`config.mk`:
```
export PLATFORM = ihp-sg13g2
export DESIGN_NAME = mlp_stream_loader
export DESIGN_NICKNAME = d
export VERILOG_FILES = /design/src/rtl/mlp_stream_loader.sv
export SDC_FILE = /design/constraint.sdc
export NUM_CORES = 1
export LEC_CHECK = 0
export BUFFER_PORTS_ARGS = -buffer_cell sg13g2_buf_2
export CAP_MARGIN = 10
export CELL_PAD_IN_SITES_DETAIL_PLACEMENT = 0
export CELL_PAD_IN_SITES_GLOBAL_PLACEMENT = 1
export CORE_MARGIN = 17
export CORE_UTILIZATION = 46
export CTS_BUF_LIST = sg13g2_buf_8
export CTS_CLUSTER_DIAMETER = 60
export DETAILED_ROUTE_END_ITERATION = 8
export PLACE_DENSITY = 0.94
export SYNTH_ARGS = -nofsm -noshare
export SYNTH_HDL_FRONTEND = slang
export SYNTH_SLANG_ARGS = --single-unit
export TNS_END_PERCENT = 30
```
`constraint.sdc`:
```
create_clock -name clk -period 2.6 [get_ports clk]
set_input_delay 0.13 -clock clk [delete_from_list [all_inputs] [get_ports clk]]
set_output_delay 0.13 -clock clk [all_outputs]
set_load 0.01 [all_outputs]
```
`src/rtl/mlp_stream_loader.sv`:
```
// Host word-stream loader: routes ifmap, weight and bias words to one registered write port.
// Optional byte checksum of the loaded payload when LOADER_CHKSUM_EN is defined.
module mlp_stream_loader #(
    parameter int DATA_SIZE = 32,
    parameter int DIM0      = 64,
    parameter int DIM1      = 128
) (
    input  logic                 clk,
    input  logic                 rst,
    input  logic                 mode,
    input  logic                 ready,
    input  logic [DATA_SIZE-1:0] data_in,
    output logic                 wr_en,
    output logic [1:0]           wr_sel,
    output logic [11:0]          wr_addr,
    output logic [DATA_SIZE-1:0] wr_data,
    output logic                 busy,
    output logic                 load_done,
    output logic                 mode_q
`ifdef LOADER_CHKSUM_EN
    ,
    output logic [15:0]          chksum
`endif
);

    localparam logic [11:0] VEC0_LAST = 12'(DIM0 / 4 - 1);
    localparam logic [11:0] VEC1_LAST = 12'(DIM1 / 4 - 1);
    localparam logic [11:0] WGT0_LAST = 12'(DIM0 * DIM0 / 4 - 1);
    localparam logic [11:0] WGT1_LAST = 12'(DIM1 * DIM1 / 4 - 1);

    typedef enum logic [1:0] {
        IDLE,
        IFMAP,
        WEIGHT,
        BIAS
    } state_t;

    state_t      state_q;
    state_t      state_d;
    logic [11:0] cnt_q;
    logic [11:0] cnt_d;
    logic [11:0] limit;
    logic [1:0]  sel;
    logic        active;
    logic        start;
    logic        last;

    always_comb begin
        state_d = state_q;
        cnt_d   = cnt_q;
        start   = 1'b0;
        sel     = 2'd0;
        active  = (state_q != IDLE);
        // Geometry comes from the latched mode, never the live input
        if (state_q == WEIGHT) begin
            limit = mode_q ? WGT1_LAST : WGT0_LAST;
        end else begin
            limit = mode_q ? VEC1_LAST : VEC0_LAST;
        end
        last = active && (cnt_q == limit);
        if (active) begin
            cnt_d = last ? 12'd0 : cnt_q + 12'd1;
        end
        unique case (state_q)
            IDLE: begin
                if (ready) begin
                    start   = 1'b1;
                    cnt_d   = 12'd0;
                    state_d = IFMAP;
                end
            end
            IFMAP: begin
                sel = 2'd0;
                if (last) state_d = WEIGHT;
            end
            WEIGHT: begin
                sel = 2'd1;
                if (last) state_d = BIAS;
            end
            BIAS: begin
                sel = 2'd2;
                if (last) state_d = IDLE;
            end
            default: state_d = IDLE;
        endcase
    end

    always_ff @(posedge clk) begin
        if (rst) begin
            state_q   <= IDLE;
            cnt_q     <= 12'd0;
            mode_q    <= 1'b0;
            wr_en     <= 1'b0;
            wr_sel    <= 2'd0;
            wr_addr   <= 12'd0;
            wr_data   <= '0;
            busy      <= 1'b0;
            load_done <= 1'b0;
        end else begin
            state_q   <= state_d;
            cnt_q     <= cnt_d;
            wr_en     <= active;
            load_done <= last && (state_q == BIAS);
            // Stays high through the final write cycle
            busy      <= active || start;
            if (start) mode_q <= mode;
            if (active) begin
                wr_sel  <= sel;
                wr_addr <= cnt_q;
                wr_data <= data_in;
            end
        end
    end

`ifdef LOADER_CHKSUM_EN
    logic [15:0] byte_sum;

    assign byte_sum = 16'(data_in[7:0]) + 16'(data_in[15:8])
                    + 16'(data_in[23:16]) + 16'(data_in[31:24]);

    always_ff @(posedge clk) begin
        if (rst) begin
            chksum <= 16'd0;
        end else if (start) begin
            chksum <= 16'd0;
        end else if (active) begin
            chksum <= chksum + byte_sum;
        end
    end
`endif

endmodule

```
## Word level (Yosys, flattened, before mapping)

Index checks and enable logic that the tools add are counted.

- Add/sub/neg operators: 1
- Muxes and demuxes: 15
- Reduce and logical (&&, ||, !) cells: 6
- Equal/unequal tests: 8

Operator list:

| operator | number |
|---|---|
| two-way mux 12 bit | 6 |
| adder 12 x 1 -> 12 bit, second input constant | 1 |
| equality test 12 bit | 1 |
| two-way mux 2 bit | 4 |
| inequality test 2 bit, second input constant | 4 |
| case mux 2 bit (4 select lines) | 1 |
| two-way mux 5 bit | 1 |
| equality test 2 bit, second input constant | 2 |
| case mux 2 bit (2 select lines) | 1 |
| AND reduction 4 bit | 1 |
| equality test 2 x 1 -> 1 bit, second input constant | 1 |
| logical AND 1 bit | 2 |
| logical NOT 2 bit | 1 |
| two-way mux 1 bit | 2 |
| nonzero test 2 bit | 1 |
| logical OR 1 bit | 1 |

- Word-level logic and storage cells: 39
- Bits in registers: 64
- Output and inout bits: 50
- Bits of input ports: 36

## Depth between registers and ports, before layout

Gate-level depths: netlist of run 1.

- Depth after elaboration: 8
- Mapped depth: 7
- Depth with buffers taken out: 5

## Worst setup path after synthesis of run 1

Ideal clock, no wire load.

- Path type: register to register
- From: register cnt_q[2]
- To: register cnt_q[11]
- Cell stages (with the launch flop): 7
- Data arrival time: 0.969 ns
- Period minus slack after synthesis: 1.091 ns
- Required time: 2.478 ns
- Path slack: 1.509 ns
- Path buffers: 1
- Library setup time: 0.122 ns
- Cell sequence: dfrbpq_1 > and4_1 > buf_8 > and4_1 > and3_1 > mux2_1 > nor2_1

- Longest elaborated chain between the ends: 6
- Elaborated cells between the ends (all ways): 7
- Classes of those cells: add/sub: 1; eq/ne: 1; mux: 4; reduce/logical: 1

Ends and longest elaborated chain:

| what | line | text |
|---|---|---|
| from (decl) | 40 | `logic [11:0] cnt_q;` |
| from (signal assigned) | 101 | `cnt_q <= cnt_d;` |
| parallel branches: the longest is 2 deep, another holds adder 12 x 1 -> 12 bit | - |  |
| two-way mux 12 bit (*) | 62 | `cnt_d = last ? 12'd0 : cnt_q + 12'd1;` |
| two-way mux 12 bit (*) | 61 | `if (active) begin` |
| two-way mux 12 bit | 66 | `if (ready) begin` |
| two-way mux 12 bit (*) | 64 | `unique case (state_q)` |

Every way passes the cells marked *.
A chain may end at the register's enable or synchronous reset.

## Worst setup path in the final report of run 1

- From: register state_q[1]
- To: register cnt_q[4]

- Longest elaborated chain between the ends: 8
- Elaborated cells between the ends (all ways): 10
- Classes of those cells: eq/ne: 2; mux: 5; reduce/logical: 3

Ends and longest elaborated chain:

| what | line | text |
|---|---|---|
| from (decl) | 38 | `state_t state_q;` |
| from (signal assigned) | 100 | `state_q <= state_d;` |
| equality test 2 bit | 55 | `if (state_q == WEIGHT) begin` |
| two-way mux 12 bit | 55 |  |
| equality test 12 bit | 60 | `last = active && (cnt_q == limit);` |
| logical AND 1 bit | 60 |  |
| two-way mux 12 bit | 62 |  |
| two-way mux 12 bit | 61 |  |
| two-way mux 12 bit | 66 |  |
| two-way mux 12 bit (*) | 64 |  |

Mark *: on every way between the ends. The rest lies on a longest branch, timed or not.

==> results of run 1 <==
path summary, 6_finish.rpt:
check / from / to / depth (start not counted)
min: data_in[2] / wr_data[2] / 3
max: state_q[1] / cnt_q[4] / 7
max reg2reg: state_q[1] / cnt_q[4] / 7
min reg2reg: wr_data[9] / wr_data[9] / 2
registers in the layout (all words and copies together), names as in the netlist:
name / cells
cnt_q: 12
wr_en: 1
wr_sel: 2
load_done: 1
wr_addr: 12
busy: 1
mode_q: 1
wr_data: 32
state_q: 2
power by group:
part | switching (uW) | internal [uW]
registers | 11.1 | 1370
logic | 79.2 | 52.0
clock network | 259 | 474
kinds of logic after synthesis:
logic type,count (synthesis),share of synthesized area
other,1,0.00136
AND/OR/NAND/NOR,156,0.236
flip-flops,64,0.586
buffers and inverters,26,0.0427
XOR/XNOR,2,0.00542
multiplexers,3,0.0102
AO/OA/AOI/OAI,67,0.119
critical path, delay by kind of cell (launching register included):
family | cells | cell delay (ps)
buffers and inverters | 3 | 580
AO/OA/AOI/OAI | 2 | 160
flip-flops | 1 | 230
AND/OR/NAND/NOR | 2 | 290
metal layers:
metal	routed length [um]	part of all wire
Metal2	5270	0.52
Metal3	4770	0.47
Metal4	105	0.010
Metal5	0	0
area by class of cell:
class | instances | area, um2
clock buffers | 17 | 401
fillers | 640 | 4390
inverters | 4 | 21.8
multi-input cells | 228 | 1980
flip-flops and latches | 64 | 3140
tie cells | 64 | 464
repair buffers | 114 | 982
cell usage in the layout, fill, tap and decap left out, types with 2 or more instances in the layout:
cell type	instances
a21o_1	4
buf_8	17
inv_1	4
dfrbpq_1	64
and3_1	3
nand2b_1	3
nor4_1	2
nand3b_1	4
mux2_1	3
nand2_1	100
or2_1	6
and4_1	2
o21ai_1	6
tiehi	64
nor2_1	16
xnor2_1	2
a21oi_1	54
buf_2	85
nand4_1	4
and2_1	3
nand3_1	7
nor3_1	2
buf_1	29
metrics by stage:
stage	utilization	instances	total power (uW)
global route	0.614	491	2330
floorplan	-	382	1470
detailed placement	0.579	474	1530
CTS	0.614	491	2260
global placement	0.579	474	1520
finish	0.614	491	2250
==> impl_metrics.tcl, run 1 <==
set metrics [dict create \
    powerDensity_mw_per_mm2 322 \
    yosysTopAreaCellShare 0.586 \
    n_antenna_cell 0 \
    setup_tns_ps 0 \
    holdCritPathClass "primary input to flip-flop" \
    synth_area_mm2 0.00535 \
    required_ps 2700 \
    synth_most_common_cell "nand2_1" \
    cts_tree "built" \
    startpoint_type "flip-flop" \
    metal2_usage 0.179 \
    p_leak_uw 0.302 \
    routedWlPerCell_um 20.7 \
    cts_inserted_buffers 17 \
    max_freq_ghz 0.733 \
    drtPass1Iterations 4 \
    metal4_usage 0.000463 \
    yosysTopAreaCell "dfrbpq_1" \
    initial_core_util 0.470 \
    fin_skew_ps 4.89 \
    antenna_left 0 \
    synth.avg_cell_area_um2 16.8 \
    die_area_mm2 0.0201 \
    critPathMaxStageDelay_ps 230 \
    whs_ps 82.2 \
    min_period_ps 1360 \
    crit_arrival_ps 1470 \
    cp_common_cell "buf_1" \
    synth_top_cells_by_area "dfrbpq_1, nand2_1, a21oi_1, nor2_1, buf_1" \
    synth_warnings 1 \
    place_congestion 0.489 \
    post_dp_cell_area_mm2 0.00658 \
    failed_checks "max-fanout violations" \
    syn_to_final_growth_pct 30.5 \
    die_w_um 142 \
    metal3_usage 0.116 \
    grt_max_degree 17 \
    crit_path_end_kind "flip-flop" \
    grt_pass1_wl_um 16200 \
    clockRootBuffer "buf_8" \
    crit_fanout 8 \
    htreeDepth 4 \
    setup_ws_ps 1240 \
    taps 0 \
    fin_crit_sh 0.524 \
    die_h_um 142 \
    path_cells "nor2_1 > buf_1 > buf_1 > buf_1 > nor2_1 > o21ai_1 > o21ai_1" \
    cap_violations 0 \
    synth-main-ff-cell "dfrbpq_1" \
    ir_worst_vdd_v 0.00385 \
    status "finished with violations" \
    postCtsSetupRepairBufs 0 \
    synth_cell_types 30 \
    row_count 28 \
    grt.busiest_layer "Metal2" \
    finalHoldViolCount 0 \
    fin_area_mm2 0.00699 \
    grt_pass1_vias 2706 \
    wirelength_um 10100 \
    drv_fanout 1 \
    vias_per_cell 5.20 \
    worst_pin_slew_ps 223 \
    grt_util_all_layers 0.0720 \
    critPathSlowestCell "dfrbpq_1" \
    ys_seq_area_frac 0.586 \
    vias 2554 \
    drv_slew 0 \
    nets 529 \
    drt_first_iter_violations 91 \
    criticalPathCategory "flip-flop to flip-flop" \
    clk_pin_slew_ps 30 \
    cts.sinks 64 \
    drive_gt1_frac 0.212 \
    synthTopCellsByCount "nand2_1, dfrbpq_1, a21oi_1" \
    cts_hold_buf 0 \
    setup_violations 0 \
    clockBufferDepth 2 \
    max_slew_margin 0.911 \
    post-place-ws_ps 1220 \
    cts-resized-gates 0 \
    ys_ff_latch 64 \
    grt_overflow 0 \
    reg2reg_slack_ps 1240 \
    ioPinCount 86 \
    drc 0 \
    io_buffers 85 \
    clock_latency_ps 220 \
    rsz0062_at_grt "no" \
    syn_inst 319 \
    coreArea_mm2 0.0114 \
    antenna_found_initial 0 \
    dp_hpwl_um 7990 \
]
(Power assumes the default switching activity.)
==> run 2: changes to the inputs <==
--- a/config.mk
+++ b/config.mk
@@ -10,11 +10,11 @@
 export CELL_PAD_IN_SITES_DETAIL_PLACEMENT = 0
 export CELL_PAD_IN_SITES_GLOBAL_PLACEMENT = 1
 export CORE_MARGIN = 17
-export CORE_UTILIZATION = 46
+export CORE_UTILIZATION = 38
 export CTS_BUF_LIST = sg13g2_buf_8
 export CTS_CLUSTER_DIAMETER = 60
 export DETAILED_ROUTE_END_ITERATION = 8
-export PLACE_DENSITY = 0.94
+export PLACE_DENSITY = 0.83
 export SYNTH_ARGS = -nofsm -noshare
 export SYNTH_HDL_FRONTEND = slang
 export SYNTH_SLANG_ARGS = --single-unit
==> constraint.sdc (replaced) <==
create_clock -name clk -period 1.15 [get_ports clk]
set_input_delay 0.0575 -clock clk [delete_from_list [all_inputs] [get_ports clk]]
set_output_delay 0.0575 -clock clk [all_outputs]
set_load 0.01 [all_outputs]
==> run 2 against run 1 <==
The flow still finishes with violations (max-fanout violations). Largest power group unchanged. Clock skew decreased by 2.4 ps. Sequential power increased by 130%. First-iteration DRC count increased by 27%. Clock power increased by 130%. Global-route usage decreased by 0.85 points. Clock-buffer cell count unchanged. Sequential share of layout area decreased by 0.94 points. Critical path depth decreased by 2. Combinational power increased by 140%. Critical path type unchanged. Largest cell class unchanged.
==> impl_metrics.tcl, run 2 (synthesis gave the netlist of run 1 again) <==
set metrics [dict create \
    fillers 802 \
    share_seq_of_total_power 0.612 \
    drtPass1Iterations 4 \
    startpoint_type "flip-flop" \
    antenna_found_initial 0 \
    timing.rr.end "cnt_q[11]" \
    place_congestion 0.509 \
    crit_buf_inv 0 \
    setup_tns_ps 0 \
    hold_depth 3 \
    fin_skew_ps 2.52 \
    critPathSlowestCell "dfrbpq_1" \
    powerDensity_mw_per_mm2 717 \
    wirelength_um 10600 \
    layout_commonest_cell "nand2_1" \
    path_cells "or2_1 > and4_1 > and3_1 > mux2_1 > nor2_1" \
    largest_register_ff_count 32 \
    dp_hpwl_um 8460 \
    clock_latency_ps 220 \
    drv_fanout 1 \
    antenna_left 0 \
    final_cell_mix "nand2_1, buf_2, tiehi" \
    grt_pass1_wl_um 16800 \
    grt_util_all_layers 0.0635 \
    rr_worst_depth 5 \
    cts_inserted_buffers 17 \
    rsz0062_at_grt "no" \
    ioPinCount 86 \
    drt_first_iter_violations 116 \
    pwr-share-comb 0.062 \
    crit_family "simple AND/OR/NAND/NOR gates" \
    p_sw_uw 810 \
    min_to "wr_data[23]" \
    n_antenna_cell 0 \
    setup_ws_ps 77.7 \
    taps 0 \
    holdCritPathClass "primary input to flip-flop" \
    ff_latch_area_mm2 0.00314 \
    vias 2531 \
    critPathMaxStageDelay_ps 250 \
    clockBufferDepth 2 \
    required_ps 1250 \
    cts.sinks 64 \
    routedWlPerCell_um 21.0 \
    initial_core_util 0.400 \
    die_area_mm2 0.0233 \
    min_from "data_in[23]" \
    die_w_um 153 \
    clk_pin_slew_ps 30 \
    row_count 30 \
    r2r-start "state_q[1]" \
    reg_top3 "wr_data x32, cnt_q x12, wr_addr x12" \
    cts_tree "built" \
    post-place-ws_ps 51.9 \
    worst_pin_slew_ps 165 \
    finalHoldViolCount 0 \
    coreArea_mm2 0.0134 \
    vias_per_cell 5.02 \
    failed_checks "max-fanout violations" \
    crit_path_end_kind "flip-flop" \
    max_slew_margin 0.934 \
    drive_gt1_frac 0.228 \
    reg2reg_slack_ps 80 \
    multi_input_area_mm2 0.00199 \
    max_freq_ghz 0.933 \
    syn_to_final_growth_pct 33.4 \
    drc 0 \
    setup_violations 0 \
    ir_worst_vdd_v 0.0177 \
    nets 542 \
    p_leak_uw 0.419 \
    p_int_uw 4310 \
    drv_slew 0 \
    grt_overflow 0 \
    crit_arrival_ps 1170 \
    criticalPathCategory "flip-flop to flip-flop" \
    min_period_ps 1070 \
    htreeDepth 4 \
    switching_share 0.158 \
    largest_register "wr_data" \
    p_clk_frac 0.327 \
    grt_max_degree 17 \
    io_buffers 85 \
    fin_crit_sh 0.932 \
    cap_violations 0 \
    status "finished with violations" \
    crit_fanout 8 \
    grt_pass1_vias 2736 \
    clockRootBuffer "buf_8" \
    die_h_um 153 \
]
==> run 2: cell count changes in the layout (fill, tap and decap cells not counted) <==
| cell | before | now |
|---|---|---|
| buf_2 | 85 | 92 |
| and3_1 | 3 | 2 |
| nor4_1 | 2 | 1 |
| buf_8 | 17 | 18 |
| nor4_2 | 0 | 1 |
| dfrbpq_2 | 0 | 1 |
| dlygate4sd3_1 | 0 | 2 |
| dfrbpq_1 | 64 | 63 |
| buf_1 | 29 | 32 |
| and3_2 | 0 | 1 |
==> run 2: repair_timing <==
action,CTS,global route
hold endpoints to repair,0,2
setup endpoints to repair,0,28
setup buffers,0,1
gates resized for setup,0,7
hold buffers,0,2
==> run 2: worst max-delay path by stage <==
stage / from / to / cells after the start
final: state_q[1] / cnt_q[11] / 5
after global routing: cnt_q[0] / cnt_q[7] / 6
after CTS: state_q[1] / wr_data[4] / 5
after detailed placement: cnt_q[7] / state_q[1] / 5
after global placement: cnt_q[7] / state_q[0] / 5
after floorplan: cnt_q[2] / cnt_q[11] / 6
==> run 2: cell type report <==
type,instances,share of cell area
clock buffers,17,0.0562
repair buffers,127,0.157
inverters,4,0.00305
multi-input cells,228,0.279
flip-flops and latches,64,0.439
tie cells,64,0.0651
==> run 2: power by group through the flow <==
stage | logic (uW) | clock network [uW] | registers, uW
after floorplan | 150 | 0 | 3170
after global placement | 306 | 0 | 3150
after detailed placement | 311 | 0 | 3160
after CTS | 311 | 1710 | 3130
after global routing | 359 | 1800 | 3140
final | 316 | 1670 | 3130
==> run 2: layer usage <==
layer	part of all wire	wire length, um	global-route usage
Metal2	0.53	5630	0.151
Metal3	0.46	4920	0.108
Metal4	0.0053	56	0
Metal5	0	0	0
==> run 2: through the flow <==
stage               cells  power, uW  hold slack, ps  cell area, um2  utilization
floorplan             382       3320             167            5810            -
global placement      484       3460             232            6680        0.499
detailed placement    484       3470             238            6680        0.499
CTS                   501       5150            1.74            7080        0.529
global route          504       5300           0.624            7140        0.533
finish                504       5120            13.1            7140        0.533
==> run 2: worst register-to-register path, delay by kind of cell, from the launching register on <==
family / cells / stage delay (ps)
simple gates: 4 / 550
flops: 1 / 250
mux: 1 / 160
==> run 3: changes to the inputs <==
--- a/config.mk
+++ b/config.mk
@@ -15,6 +15,7 @@
 export CTS_CLUSTER_DIAMETER = 60
 export DETAILED_ROUTE_END_ITERATION = 8
 export PLACE_DENSITY = 0.83
+export REMOVE_ABC_BUFFERS = 1
 export SYNTH_ARGS = -nofsm -noshare
 export SYNTH_HDL_FRONTEND = slang
 export SYNTH_SLANG_ARGS = --single-unit
==> run 3 against run 2 <==
Cell area is 3.6% higher. Register-to-register slack hardly changed. The flow still finishes with violations (max-fanout violations). Global-route usage is 0.22 points higher. Cell count is 3.6% higher. Highest routed layer unchanged. Routed wire length is 2.5% higher. Non-clock buffer count is 18 higher. Setup slack worse by 10 ps. Largest cell class unchanged.
==> impl_metrics.tcl, run 3 (synthesis gave the netlist of run 1 again) <==
set metrics [dict create \
    drc 0 \
    final_cell_mix "nand2_1, buf_2, tiehi" \
    crit_arrival_ps 1180 \
    required_ps 1250 \
    antenna_left 0 \
    ir_worst_vdd_v 0.0268 \
    p_leak_uw 0.412 \
    drv_fanout 1 \
    cts_tree "built" \
    top_layer "Metal4" \
    whs_ps 10.1 \
    die_h_um 153 \
    clockRootBuffer "buf_8" \
    fin_crit_sh 0.942 \
    grt_pass1_vias 2693 \
    clock_latency_ps 220 \
    initial_core_util 0.400 \
    drv_slew 0 \
    grt_pass1_wl_um 17300 \
    cap_violations 0 \
    crit_family "simple AND/OR/NAND/NOR gates" \
    vias_per_cell 4.97 \
    rr_worst_depth 5 \
    fin_skew_ps 1.97 \
    wl_metal3_um 4750 \
    min_period_ps 1080 \
    wl_metal2_um 6040 \
    wirelength_um 10900 \
    antenna_found_initial 0 \
    grt_max_degree 17 \
    path_cells "and4_1 > and4_1 > and3_1 > mux2_1 > nor2_1" \
    powerDensity_mw_per_mm2 698 \
    syn_to_final_growth_pct 38.2 \
    setup_ws_ps 67.3 \
    dp_hpwl_um 8350 \
    criticalPathCategory "flip-flop to flip-flop" \
    hold_depth 3 \
    coreArea_mm2 0.0134 \
    post-place-ws_ps 41.6 \
    grt_overflow 0 \
    clk_pin_slew_ps 30 \
    startpoint_type "flip-flop" \
    cp_num_cells 5 \
    failed_checks "max-fanout violations" \
    rsz0062_at_grt "yes" \
    finalHoldViolCount 0 \
    io_buffers 85 \
    crit_path_end_kind "flip-flop" \
    crit_buf_inv 0 \
    die_w_um 153 \
    setup_violations 0 \
    clockBufferDepth 2 \
    reg_top3 "wr_data x32, cnt_q x12, wr_addr x12" \
    drtPass1Iterations 4 \
    row_count 30 \
    layout_commonest_cell "nand2_1" \
    cts_inserted_buffers 17 \
    holdCritPathClass "primary input to flip-flop" \
    htreeDepth 4 \
    max_freq_ghz 0.924 \
    critPathSlowestCell "dfrbpq_1" \
    critPathMaxStageDelay_ps 220 \
    p_total_uw 5170 \
    worst_pin_slew_ps 166 \
    max_slew_margin 0.934 \
    nets 560 \
    drive_gt1_frac 0.236 \
    vias 2594 \
    status "finished with violations" \
    drt_first_iter_violations 88 \
    largest_register "wr_data" \
    cts.sinks 64 \
    crit_fanout 5 \
    routedWlPerCell_um 20.8 \
    n_antenna_cell 0 \
    cp_common_cell "and4_1" \
    grt_util_all_layers 0.0657 \
    place_congestion 0.500 \
    die_area_mm2 0.0233 \
    dr_wl_metal4_um 74 \
    ioPinCount 86 \
    taps 0 \
    largest_register_ff_count 32 \
]
## run 3: report_power, final
part / internal [uW] / switching [uW] / total (uW)
combinational: 161 / 191 / 352
clock: 1070 / 610 / 1680
sequential: 3110 / 24.3 / 3130
## run 3: path summary, 6_finish.rpt
| check | start | to | slack [ps] |
|---|---|---|---|
| worst max-delay path | cnt_q[2] | cnt_q[11] | 70 |
| worst min-delay path | data_in[7] | wr_data[7] | 10 |
| worst max register to register | cnt_q[2] | cnt_q[11] | 70 |
| worst min register to register | wr_data[19] | wr_data[19] | 290 |
## run 3: tightest hold or removal path: stages
cell and delay (ps):
buf_2 60, nand2_1 30, a21oi_1 50
## run 3: layer usage
metal | GRT usage | up-vias
Metal1 | - | 1455
Metal2 | 0.168 | 1116
Metal3 | 0.102 | 23
Metal4 | 0.000978 | 0
Metal5 | 0 | -
## run 3: repair_timing
| item | 4_1_cts | 5_1_grt |
|---|---|---|
| resized for setup | 0 | 9 |
| hold buffers | 7 | 5 |
| endpoints found under the setup margin | 0 | 35 |
| endpoints found under the hold margin | 7 | 5 |
| setup buffers | 0 | 8 |
## run 3: through the flow
step                area (um2)  std cells  utilization  setup TNS (ps)
global placement          6720        485        0.501               0
global route              7400        522        0.553           -48.3
detailed placement        6720        485        0.501               0
finish                    7400        522        0.553               0
CTS                       7230        509        0.540               0
floorplan                 5600        360            -          -31560
## run 3: final cells by class
class	instances	area (um2)
Tie cell	64	464
Multi-Input combinational cell	228	2000
Clock buffer	17	401
Sequential cell	64	3140
Timing Repair Buffer	145	1380
Inverter	4	21.8
Fill cell	764	5990
